### config.mk
export PLATFORM = asap7
export DESIGN_NAME = mem_port_b_arbiter
export DESIGN_NICKNAME = d
export VERILOG_FILES = /design/src/rtl/mem_port_b_arbiter.sv
export SDC_FILE = /design/constraint.sdc
export NUM_CORES = 1
export LEC_CHECK = 0
export BUFFER_PORTS_ARGS = -buffer_cell BUFx4_ASAP7_75t_R
export CORE_MARGIN = 1
export CORE_UTILIZATION = 50
export CORNER = TC
export CTS_BUF_LIST = BUFx4_ASAP7_75t_R
export CTS_CLUSTER_SIZE = 14
export DETAILED_ROUTE_END_ITERATION = 16
export HOLD_SLACK_MARGIN = 2.0
export PLACE_DENSITY = 0.84
export SLEW_MARGIN = 15
export SYNTH_ARGS = -nofsm -noshare
export SYNTH_HDL_FRONTEND = slang
export SYNTH_SLANG_ARGS = --single-unit
### constraint.sdc
# times in ps, capacitances in fF
create_clock -name clk -period 363 [get_ports clk]
set_clock_uncertainty 5 [all_clocks]
set_input_delay 72.6 -clock clk [delete_from_list [all_inputs] [get_ports clk]]
set_output_delay 72.6 -clock clk [all_outputs]
set_load 2 [all_outputs]
### src/rtl/mem_port_b_arbiter.sv
// Round-robin arbiter for the memory stage's read-only port B.
// Requester 0 is the display pixel scanner, requester 1 the debug/dump reader.
// Accepted reads travel down a tag pipeline matched to the port B read latency,
// and each response is steered back to the requester that issued it.
// Optional feature: define ADDR_CHECK_EN to reject reads in the sine window
// (90000..90299) and at or above ADDR_LIMIT. A rejected read still gets a
// response, flagged with rsp_err and carrying zero data.
module mem_port_b_arbiter #(
  parameter int RD_LATENCY = 2,
  parameter int ADDR_W     = 17,
  parameter int DATA_W     = 24,
  parameter int ADDR_LIMIT = 131071
) (
  input  logic              clk,
  input  logic              rst,
  input  logic              req_0,
  input  logic [ADDR_W-1:0] addr_0,
  output logic              gnt_0,
  output logic              rsp_valid_0,
  output logic [DATA_W-1:0] rsp_data_0,
  output logic              rsp_err_0,
  input  logic              req_1,
  input  logic [ADDR_W-1:0] addr_1,
  output logic              gnt_1,
  output logic              rsp_valid_1,
  output logic [DATA_W-1:0] rsp_data_1,
  output logic              rsp_err_1,
  output logic [ADDR_W-1:0] address_b,
  input  logic [DATA_W-1:0] read_data_b,
  output logic              busy
);

  localparam int SINE_LO = 90000;
  localparam int SINE_HI = 90299;

`ifdef ADDR_CHECK_EN
  localparam bit CHECK_EN = 1'b1;
`else
  localparam bit CHECK_EN = 1'b0;
`endif

  // last_gnt = id of the most recently accepted requester; the other one wins a tie
  logic                  last_gnt;
  logic                  accept;
  logic                  acc_id;
  logic                  acc_err;
  logic [ADDR_W-1:0]     acc_addr;
  logic [31:0]           acc_addr_ext;
  logic [RD_LATENCY-1:0] pipe_valid;
  logic [RD_LATENCY-1:0] pipe_id;
  logic [RD_LATENCY-1:0] pipe_err;
  logic                  out_valid;
  logic                  out_id;
  logic                  out_err;

  // Grant selection, accepted address and address legality check
  always_comb begin
    gnt_0 = 1'b0;
    gnt_1 = 1'b0;
    if (!rst) begin
      if (req_0 && req_1) begin
        gnt_0 = last_gnt;
        gnt_1 = !last_gnt;
      end else begin
        gnt_0 = req_0;
        gnt_1 = req_1;
      end
    end
    accept       = gnt_0 | gnt_1;
    acc_id       = gnt_1;
    acc_addr     = gnt_1 ? addr_1 : addr_0;
    acc_addr_ext = 32'(acc_addr);
    acc_err      = CHECK_EN &&
                   (((acc_addr_ext >= 32'(SINE_LO)) && (acc_addr_ext <= 32'(SINE_HI))) ||
                    (acc_addr_ext >= 32'(ADDR_LIMIT)));
  end

  // Round-robin state, port B address register and latency-matched tag pipeline
  always_ff @(posedge clk or posedge rst) begin
    if (rst) begin
      last_gnt   <= 1'b1;
      address_b  <= '0;
      pipe_valid <= '0;
      pipe_id    <= '0;
      pipe_err   <= '0;
    end else begin
      if (accept) begin
        last_gnt <= acc_id;
        // a rejected address never reaches the memory; port B keeps its last address
        if (!acc_err) address_b <= acc_addr;
      end
      pipe_valid[0] <= accept;
      pipe_id[0]    <= acc_id;
      pipe_err[0]   <= acc_err;
      for (int i = 1; i < RD_LATENCY; i++) begin
        pipe_valid[i] <= pipe_valid[i-1];
        pipe_id[i]    <= pipe_id[i-1];
        pipe_err[i]   <= pipe_err[i-1];
      end
    end
  end

  assign out_valid = pipe_valid[RD_LATENCY-1];
  assign out_id    = pipe_id[RD_LATENCY-1];
  assign out_err   = pipe_err[RD_LATENCY-1];
  assign busy      = |pipe_valid;

  // Steer the returning read data to its owner; rsp_data holds between pulses
  always_ff @(posedge clk or posedge rst) begin
    if (rst) begin
      rsp_valid_0 <= 1'b0;
      rsp_valid_1 <= 1'b0;
      rsp_err_0   <= 1'b0;
      rsp_err_1   <= 1'b0;
      rsp_data_0  <= '0;
      rsp_data_1  <= '0;
    end else begin
      rsp_valid_0 <= out_valid & !out_id;
      rsp_valid_1 <= out_valid & out_id;
      rsp_err_0   <= out_valid & !out_id & out_err;
      rsp_err_1   <= out_valid & out_id & out_err;
      if (out_valid && !out_id) rsp_data_0 <= out_err ? '0 : read_data_b;
      if (out_valid && out_id)  rsp_data_1 <= out_err ? '0 : read_data_b;
    end
  end

endmodule
==> results of run 1 <==
==> per-stage QoR <==
step,util,cells
6_report,0.707,608
3_5_place_dp,0.692,592
3_3_place_gp,0.692,592
2_1_floorplan,-,403
4_1_cts,0.707,608
5_1_grt,0.707,608
==> layout make-up <==
type	instances	area, um2	share of cell area
Multi-Input combinational cell	157	15.3	0.228
Clock inverter	7	0.496	0.00738
Clock buffer	9	0.919	0.0137
Inverter	77	3.57	0.0532
Tie cell	74	3.24	0.0482
Timing Repair Buffer	140	14.2	0.212
Tap cell	72	2.10	0.0313
Sequential cell	72	27.3	0.407
==> path summary, 6_finish.rpt <==
check	cells past startpoint	to	slack [ps]
max in group asynchronous	3	last_gnt	170
hold reg to reg	1	pipe_id[1]	42
min in group asynchronous	3	address_b[13]	90
setup / recovery	3	busy	26
hold / removal	2	rsp_data_0[1]	33
setup reg to reg	4	rsp_data_1[10]	93
==> synthesized netlist by cell type <==
master and n:
AND3x1 1, AO21x1 24, AO21x2 1, AOI21x1 1
BUFx12f 2, BUFx2 20, BUFx3 1, DFFASRHQNx1 72
INVx1 73, INVx2 1, INVx3 1, INVx5 1
INVx8 1, NAND2x1 19, NAND2x2 1, NOR2x1 1
OA211x2 18, OA21x2 48, OR2x2 2, OR3x1 24
OR4x1 17, TIEHIx1 1, TIELOx1 1
==> worst max-delay path, stage by stage (launching register included) <==
cell	delay, ps
DFFASRHQNx1	95
BUFx3	50
NAND2x1	21
BUFx4	28
==> layer usage <==
metal  up-vias  GRT usage  share of wire
M7           -          0              0
M6           0          0              0
M5           0     0.0346          0.051
M4          61     0.0486           0.16
M3         311      0.172           0.45
M2        1963      0.200           0.34
M1        1389          -              -
==> logic make-up after synthesis <==
kind of cell	share of synthesized area
flip-flops	0.565
AO/OA/AOI/OAI	0.193
AND/OR/NAND/NOR	0.124
other	0.00181
buffers and inverters	0.117
==> power by group <==
part           leakage [uW]  internal, uW  switching (uW)
Combinational        0.0326           139             107
Sequential           0.0133           264            18.4
Clock               0.00159          51.5            82.8
==> registers in the layout, indices dropped and copies added (netlist names) <==
register and flops:
pipe_id 2, rsp_valid_1 1, rsp_data_1 24, rsp_valid_0 1
last_gnt 1, rsp_data_0 24, pipe_valid 2, address_b 17
==> results.md, run 1 <==
* Layout cell share with drive strength beyond 1 at 0.429
* Top cell type's share of synthesized area at 0.565
* Root Buffer: BUFx4
* Slew margin rel. at 0.338
* CTS clk-pin slew, worst paths at between 20 and 25 ps
* Post-layout instance area at 67.1 um2
* Status: finished, final reports clean
* Drt wl/cell at 1.70 um
* Hold Vio Cnt, Final at 0
* Max-cap viol count at 0
* Worst Setup SP: pipe_valid[1]
* Worst setup path category: reg2out
* Hold_ws at 33.1 ps
* Ports at 134
* Max Fclk at 2.97 GHz
* Worst reg2reg startpoint: pipe_valid[1]
* HP Class: in2reg
* Largest area contributor in the netlist: DFFASRHQNx1
* Wl on M2 at 348 um
* Worst slew pin tran at 212 ps
* Clock Sinks at 72
* Chip Height at 11.8 um
* Fin. max-slew vios at 0
* Placeable Area at approximately 95 um2
* Final WS setup at between 20 and 30 ps
* Vias at approximately 3,700
* Initial Utilization at 0.509
* Die width at 11.8 um
* Synth cell types at 23
* Most common cell after layout, fill and taps aside: BUFx4
* Final Cycle Share at 0.928
* CTS tree: done
* DRT Pass-1 Iters at 3
* GPL Wtd Cong at 0.556
* Number of buffers created by CTS at 9
* M3 wire length at 469 um
* Synthesized area at 48.3 um2
* RSZ-0062 raised after global routing: false
* Pwr/cell area at slightly below 10,000 nW/um2
* Synth warn at 1
* Critical path capture point type: output pin
* Largest net degree at the start of global routing at between 70 and 80
* Critical Path Source Type: register
* DR WL M4 at 161 um
* Dpl hpwl at just under 800 um
* Overflow after GRT at 0
* Most frequent cells in the layout: BUFx4, INVx1, DFFASRHQNx1, TIEHIx1, OA21x2
* Total track usage at 0.0916
* Post-route ant nets at 0
* Worst skew pair latency at a little over 60 ps
* Sequential-to-total area share from yosys stat at 0.565
* Worst path required time at 285 ps
* Peak supply drop at 3.68 mV
* Nets at between 500 and 600
* DRC Markers at 0
* Die ar. at 140 um2
* Post_cts resized at 0
* Synth top area cells: DFFASRHQNx1, OA21x2, INVx1
* Post-route minimum period at 337 ps
* Rows at 36
* Worst-path fanout max at 17
* Vias in the first global route at 3,541
* Max Buffers Root-to-Sink at 2
* Setup TNS at 0 ps
* Min-Delay Startpoint: read_data_b[1]
* Port bufs at roughly 130
* DR vias/cell at 6.13
* Pre-CTS setup slack at 61.9 ps
* Critical path arrival at 259 ps
* H-tree Lvls at 3
* Mean Syn Cell Area at 0.146 um2
* Synth-to-layout area growth at 38.9%
* Number of synthesized register bits at 72
* Count of final setup violators at 0
* Mapped Cells at 331
* First-pass GRT wire length at 1660 um
* Overall power after layout at 662 uW
* Iter 0 DRT Violations at between 80 and 90
* Setup Buffers After CTS at 0
* Hold buffer count at CTS at 0
* Pleak at approximately 0.047 uW
* Routed WL at 1030 um
* Diodes inserted at 0
* Post-DP Area at between 60 and 70 um2
* Layout fillers at 496
No activity file was read; power rests on OpenSTA's default activity.
==> inputs of run 2 (changes only) <==
CORE_UTILIZATION = 45   (was 50)
PLACE_DENSITY = 0.77   (was 0.84)
==> run 2 against run 1 <==
  * Clock-buffer cell count is 3 higher
  * Worst hold slack improved by 2.1 ps
  * Sequential share of layout area about the same
  * Sequential power barely moved
  * Register-to-register slack worse by 9.8 ps
  * Final area hardly changed
  * Total power is 0.73% higher
  * First-iteration DRC count grew 87%
  * Fmax decreased by 3.4%
  * Critical path type unchanged
  * Critical endpoint is now gnt_1
==> results.md, run 2 (same netlist as run 1, synthesis figures left out) <==
* Worst Setup SP: last_gnt
* Max Fclk at 2.87 GHz (-3.4%)
* CP endpoint: gnt_1
* Port bufs at 131 (unchanged)
* Hold Vio Cnt, Final at 0 (unchanged)
* Worst path required time at 285 ps (about the same)
* First-pass GRT wire length at 1680 um (+1.6%)
* Die ar. at 153 um2 (+9.2%)
* Worst Reg-to-Reg Cells at 4 (unchanged)
* Highest Signal Layer: M5
* Diodes inserted at 0 (unchanged)
* Post-DP Area at 65.7 um2 (about the same)
* Pleak at 0.0473 uW (-0.27%)
* Critical path capture point type: output pin
* Nets at 591 (-0.34%)
* Synth-to-layout area growth at 38.9% (about the same)
* Vias at 3,701 (-0.62%)
* Worst slew pin tran at 259 ps (+47.2 ps)
* Power share of the clock group at 0.210 (+0.007)
* Die width at 12.4 um (+4.5%)
* Count of final setup violators at 0 (unchanged)
* Part of the power in combinational logic at 0.367 (-0.004)
* DRC Markers at 0 (unchanged)
* Vias in the first global route at 3,517 (-0.68%)
* Initial Utilization at 0.457 (-0.0520)
* Number of buffers created by CTS at 9 (unchanged)
* Critical path arrival at 271 ps (+12 ps)
* DR vias/cell at 6.07 (-0.94%)
* Largest net degree at the start of global routing at 74 (unchanged)
* Internal power at 464 uW (+2.3%)
* Setup Buffers After CTS at 0 (unchanged)
* Post-route minimum period at 349 ps (+11.7 ps)
* Post-route ant nets at 0 (unchanged)
* Most common cell after layout, fill and taps aside: BUFx4
* Sw Share at 0.304 (-0.0107)
* Layout cell share with drive strength beyond 1 at 0.427 (-0.00214)
* R2r setup slk at 84 ps (-10 ps)
* Layout fillers at 596 (+20%)
* Routed WL at 1060 um (+2.3%)
* Sw power at 203 uW (-2.7%)
* H-tree Lvls at 3 (unchanged)
* GPL Wtd Cong at 0.543 (-2.4%)
* Slew margin rel. at 0.191 (-0.147)
* Ports at 134 (unchanged)
* Worst skew pair latency at 62 ps (about the same)
* HP Class: in2reg
* Drt wl/cell at 1.73 um (+2.0%)
* Placeable Area at 106 um2 (+11%)
* Setup TNS at 0 ps (unchanged)
* Top flop regs: rsp_data_0 x24, rsp_data_1 x24, address_b x17
* Pwr/cell area at 9930 nW/um2 (+0.71%)
* DRT Pass-1 Iters at 3 (unchanged)
* CTS tree: done
* Total track usage at 0.0859 (-0.00562)
* Post_cts resized at 0 (unchanged)
* Part of the power in registers at 0.422 (-0.004)
* Rows at 38 (+5.6%)
* Critical Path Source Type: register
* Max-cap viol count at 0 (unchanged)
* Final Cycle Share at 0.961 (+0.0323)
* Worst reg2reg startpoint: pipe_valid[1]
* Reg2reg end: rsp_data_0[3]
* RSZ-0062 raised after global routing: false
* Max Buffers Root-to-Sink at 2 (unchanged)
* M3 wire length at 465 um (-0.85%)
* Iter 0 DRT Violations at 155 (+87%)
* Dpl hpwl at 784 um (-1.2%)
* Worst-path fanout max at 19 (+2)
* Worst setup path category: reg2out
* Chip Height at 12.4 um (+4.5%)
* Root Buffer: BUFx4
* Wl on M2 at 357 um (+2.6%)
* Post-layout instance area at 67.2 um2 (about the same)
* Hold buffer count at CTS at 0 (unchanged)
* Most frequent cells in the layout: BUFx4, INVx1, DFFASRHQNx1, TIEHIx1, OA21x2
* Status: finished, final reports clean
* Clock Sinks at 72 (unchanged)
* Fin. max-slew vios at 0 (unchanged)
* Peak supply drop at 3.66 mV (-0.56%)
* CTS clk-pin slew, worst paths at 23 ps (-2 ps)
* DR WL M4 at 182 um (+13%)
* Overflow after GRT at 0 (unchanged)
run 2: cell count changes in the layout (fill, tap and decap cells not counted):
cell	before	now
BUFx3	8	6
INVx4	0	1
INVx6	1	0
INVx3	3	1
INVx2	5	4
BUFx4	140	143
run 2: how the worst min path moves through the flow:
stage / start / to / slack (ps) / depth (start not counted)
4_1_cts: read_data_b[17] / rsp_data_0[17] / 33 / 2
3_3_place_gp: pipe_id[0] / pipe_id[1] / 42 / 1
2_1_floorplan: pipe_id[0] / pipe_id[1] / 42 / 1
5_1_grt: read_data_b[20] / rsp_data_0[20] / 31 / 2
6_report: read_data_b[18] / rsp_data_0[18] / 35 / 2
3_5_place_dp: pipe_id[0] / pipe_id[1] / 42 / 1
run 2: area by class of cell:
class / instances / area (um2) / share of cell area
multi-input combinational: 157 / 15.3 / 0.228
timing repair buffer: 138 / 14.0 / 0.209
sequential: 72 / 27.3 / 0.406
clock buffer: 12 / 1.22 / 0.0182
tie: 74 / 3.24 / 0.0482
tap: 76 / 2.22 / 0.0330
inverter: 77 / 3.57 / 0.0532
clock inverter: 4 / 0.262 / 0.00391
run 2: through the flow:
| step | utilization | total power (uW) | std cells | hold slack [ps] | setup WS (ps) |
|---|---|---|---|---|---|
| 6_report | 0.635 | 667 | 610 | 35.2 | 14.3 |
| 5_1_grt | 0.635 | 690 | 610 | 30.7 | 1.06 |
| 4_1_cts | 0.635 | 672 | 610 | 33.3 | 14.1 |
| 3_5_place_dp | 0.621 | 534 | 594 | 42.0 | 31.9 |
| 3_3_place_gp | 0.621 | 532 | 594 | 42.3 | 34.9 |
| 2_1_floorplan | - | 428 | 403 | 41.6 | 68.3 |
run 2: layer usage:
metal,up-vias,global-route usage
M1,1385,-
M2,1961,0.193
M3,293,0.149
M4,62,0.0539
M5,0,0.0351
M6,0,0
M7,-,0
run 2: worst max-delay path, stage by stage (launching register included):
cell,delay (ps)
DFFASRHQNx1,74
INVx3,14
AO21x2,50
INVx5,29
BUFx4,38
run 2: power by group through the flow:
stage / Clock [uW] / Combinational (uW) / Sequential, uW
2_1_floorplan: 0 / 144 / 285
3_3_place_gp: 0 / 244 / 287
3_5_place_dp: 0 / 246 / 287
4_1_cts: 143 / 247 / 282
5_1_grt: 149 / 257 / 284
6_report: 140 / 245 / 282
==> inputs of run 3 (changes only) <==
BUFFER_PORTS_ARGS = unset   (was -buffer_cell BUFx4_ASAP7_75t_R)
DONT_BUFFER_PORTS = 1   (was unset)
PLACE_DENSITY = 0.66   (was 0.77)
==> run 3 against run 2 <==
  * Die area did not move
  * First-iteration DRC count is 54% lower
  * Critical path depth down 1
  * Flip-flop and latch count did not move
  * Utilization shrank 13 points
  * Sequential power barely moved
  * Register-to-register slack got worse by 11 ps
  * Non-clock buffer count fell by 131
  * Wire length decreased by 6.9%
  * Critical endpoint unchanged
==> results.md, run 3 (same netlist as run 1, synthesis figures left out) <==
* Crit-path cells: INVx3, AO21x2, INVx5
* Worst slew pin tran at 220 ps (-38.6 ps)
* CP max stage delay at 74 ps (about the same)
* Final Cycle Share at 0.863 (-0.0982)
* Diodes inserted at 0 (unchanged)
* Critical path arrival at 236 ps (-36 ps)
* Max Buffers Root-to-Sink at 2 (unchanged)
* Cell family with most CP delay: flip-flops
* Largest net degree at the start of global routing at 74 (unchanged)
* Vias in the first global route at 2,953 (-16%)
* Ports at 134 (unchanged)
* CTS clk-pin slew, worst paths at 24 ps (+2 ps)
* Worst skew pair latency at 63 ps (about the same)
* Hold Vio Cnt, Final at 0 (unchanged)
* Worst path required time at 285 ps (about the same)
* Post-route ant nets at 0 (unchanged)
* Layout fillers at 553 (-7.2%)
* Critical Path Source Type: register
* Worst setup path category: reg2out
* Die ar. at 153 um2 (unchanged)
* Nets at 460 (-22%)
* Iter 0 DRT Violations at 72 (-54%)
* Count of final setup violators at 0 (unchanged)
* Dpl hpwl at 710 um (-9.5%)
* Clock Sinks at 72 (unchanged)
* DRT Pass-1 Iters at 4 (+1)
* Pwr/cell area at 10,700 nW/um2 (+7.9%)
* Die width at 12.4 um (unchanged)
* Rows at 38 (unchanged)
* Critical path capture point type: output pin
* Max-cap viol count at 0 (unchanged)
* Most frequent cells in the layout: INVx1, DFFASRHQNx1, TIEHIx1
* HP Class: in2reg
* Vias at 3,131 (-15%)
* Placeable Area at 106 um2 (unchanged)
* Top flop regs: rsp_data_0 x24, rsp_data_1 x24, address_b x17
* CTS tree: done
* Root Buffer: BUFx4
* Layout cell share with drive strength beyond 1 at 0.241 (-0.186)
* Total track usage at 0.0790 (-0.00697)
* Buffer and inverter count on the worst path at 2 (-1)
* DRC Markers at 0 (unchanged)
* Register area at 27.3 um2 (unchanged)
* Number of buffers created by CTS at 9 (unchanged)
* Fin. max-slew vios at 0 (unchanged)
* Overflow after GRT at 0 (unchanged)
* Setup TNS at 0 ps (unchanged)
* Drt wl/cell at 2.05 um (+19%)
* CP max stage cell: DFFASRHQNx1
* Worst-path fanout max at 19 (unchanged)
* Status: finished, final reports clean
* First-pass GRT wire length at 1520 um (-9.7%)
* GPL Wtd Cong at 0.558 (+2.9%)
* Initial Utilization at 0.457 (unchanged)
* Peak supply drop at 3.35 mV (-8.4%)
* Post-DP Area at 52.2 um2 (-20%)
* Util after Layout at 0.508 (-0.126)
* RSZ-0062 raised after global routing: false
* H-tree Lvls at 3 (unchanged)
* DR vias/cell at 6.54 (+7.7%)
* Multi-input gate area at 15.3 um2 (unchanged)
* Post-route minimum period at 313 ps (-35.6 ps)
* Chip Height at 12.4 um (unchanged)
* Port bufs at 0 (-100%)
* Synth-to-layout area growth at 11.3%
* Post-layout instance area at 53.8 um2 (-20%)
* Most common cell after layout, fill and taps aside: INVx1
* Routed WL at 983 um (-6.9%)
* Pleak at 0.0310 uW (-34%)
* Slew margin rel. at 0.312 (+0.121)
* Max Fclk at 3.19 GHz (+11%)
## run 3: changes by cell type in the layout (fill, tap and decap cells not counted)
cell and delta:
BUFx2 +1, INVx2 -2, BUFx3 -1, INVx5 +2
INVx3 +3, BUFx4 -134
## run 3: layer usage
layer  track usage  wire length (um)  share of wire
M7               0                 0              0
M6               0                 0              0
M5          0.0348                73          0.074
M4          0.0550               165           0.17
M3           0.140               422           0.43
M2           0.166               321           0.33
## run 3: layout make-up
cell class | instances | area share
Multi-Input combinational cell | 157 | 0.285
Clock inverter | 7 | 0.0106
Tie cell | 74 | 0.0602
Inverter | 77 | 0.0664
Clock buffer | 9 | 0.0171
Sequential cell | 72 | 0.508
Timing Repair Buffer | 7 | 0.0122
Tap cell | 76 | 0.0412
## run 3: repair_timing
| action | 4_1_cts | 5_1_grt |
|---|---|---|
| endpoints found under the setup margin | 0 | 0 |
| gates resized for setup | 0 | 0 |
| endpoints found under the hold margin | 0 | 1 |
| hold buffers | 0 | 1 |
| setup buffers | 0 | 0 |
## run 3: path summary, 6_finish.rpt
| kind | from | endpoint | slack (ps) | cells past startpoint |
|---|---|---|---|---|
| setup reg to reg | pipe_id[1] | rsp_data_1[15] | 72 | 4 |
| hold / removal | read_data_b[14] | rsp_data_0[14] | 8 | 1 |
| setup / recovery | last_gnt | gnt_1 | 50 | 3 |
| hold reg to reg | pipe_id[0] | pipe_id[1] | 42 | 1 |
| max in group asynchronous | rst | last_gnt | 225 | 2 |
| min in group asynchronous | rst | address_b[9] | 45 | 2 |
## run 3: through the flow
stage | worst slack, ps | total power, uW | hold slack, ps | cells
floorplan | 68.3 | 428 | 41.6 | 403
global placement | 79.3 | 440 | 43.3 | 462
detailed placement | 75.4 | 442 | 43.4 | 462
CTS | 49.1 | 581 | 3.75 | 478
global route | 40.3 | 598 | 2.31 | 479
finish | 49.9 | 576 | 8.09 | 479
## run 3: report_power, final
part | internal, uW | leakage (uW) | switching, uW
Clock | 53.4 | 0.00171 | 88.0
Sequential | 263 | 0.0133 | 18.4
Combinational | 62.1 | 0.0160 | 90.7
Total | 379 | 0.0310 | 197
## run 3: worst register-to-register path, stage delays in order (launching register included)
cell	delay, ps
DFFASRHQNx1	67
BUFx6f	35
OR2x2	31
INVx1	77
OA21x2	58
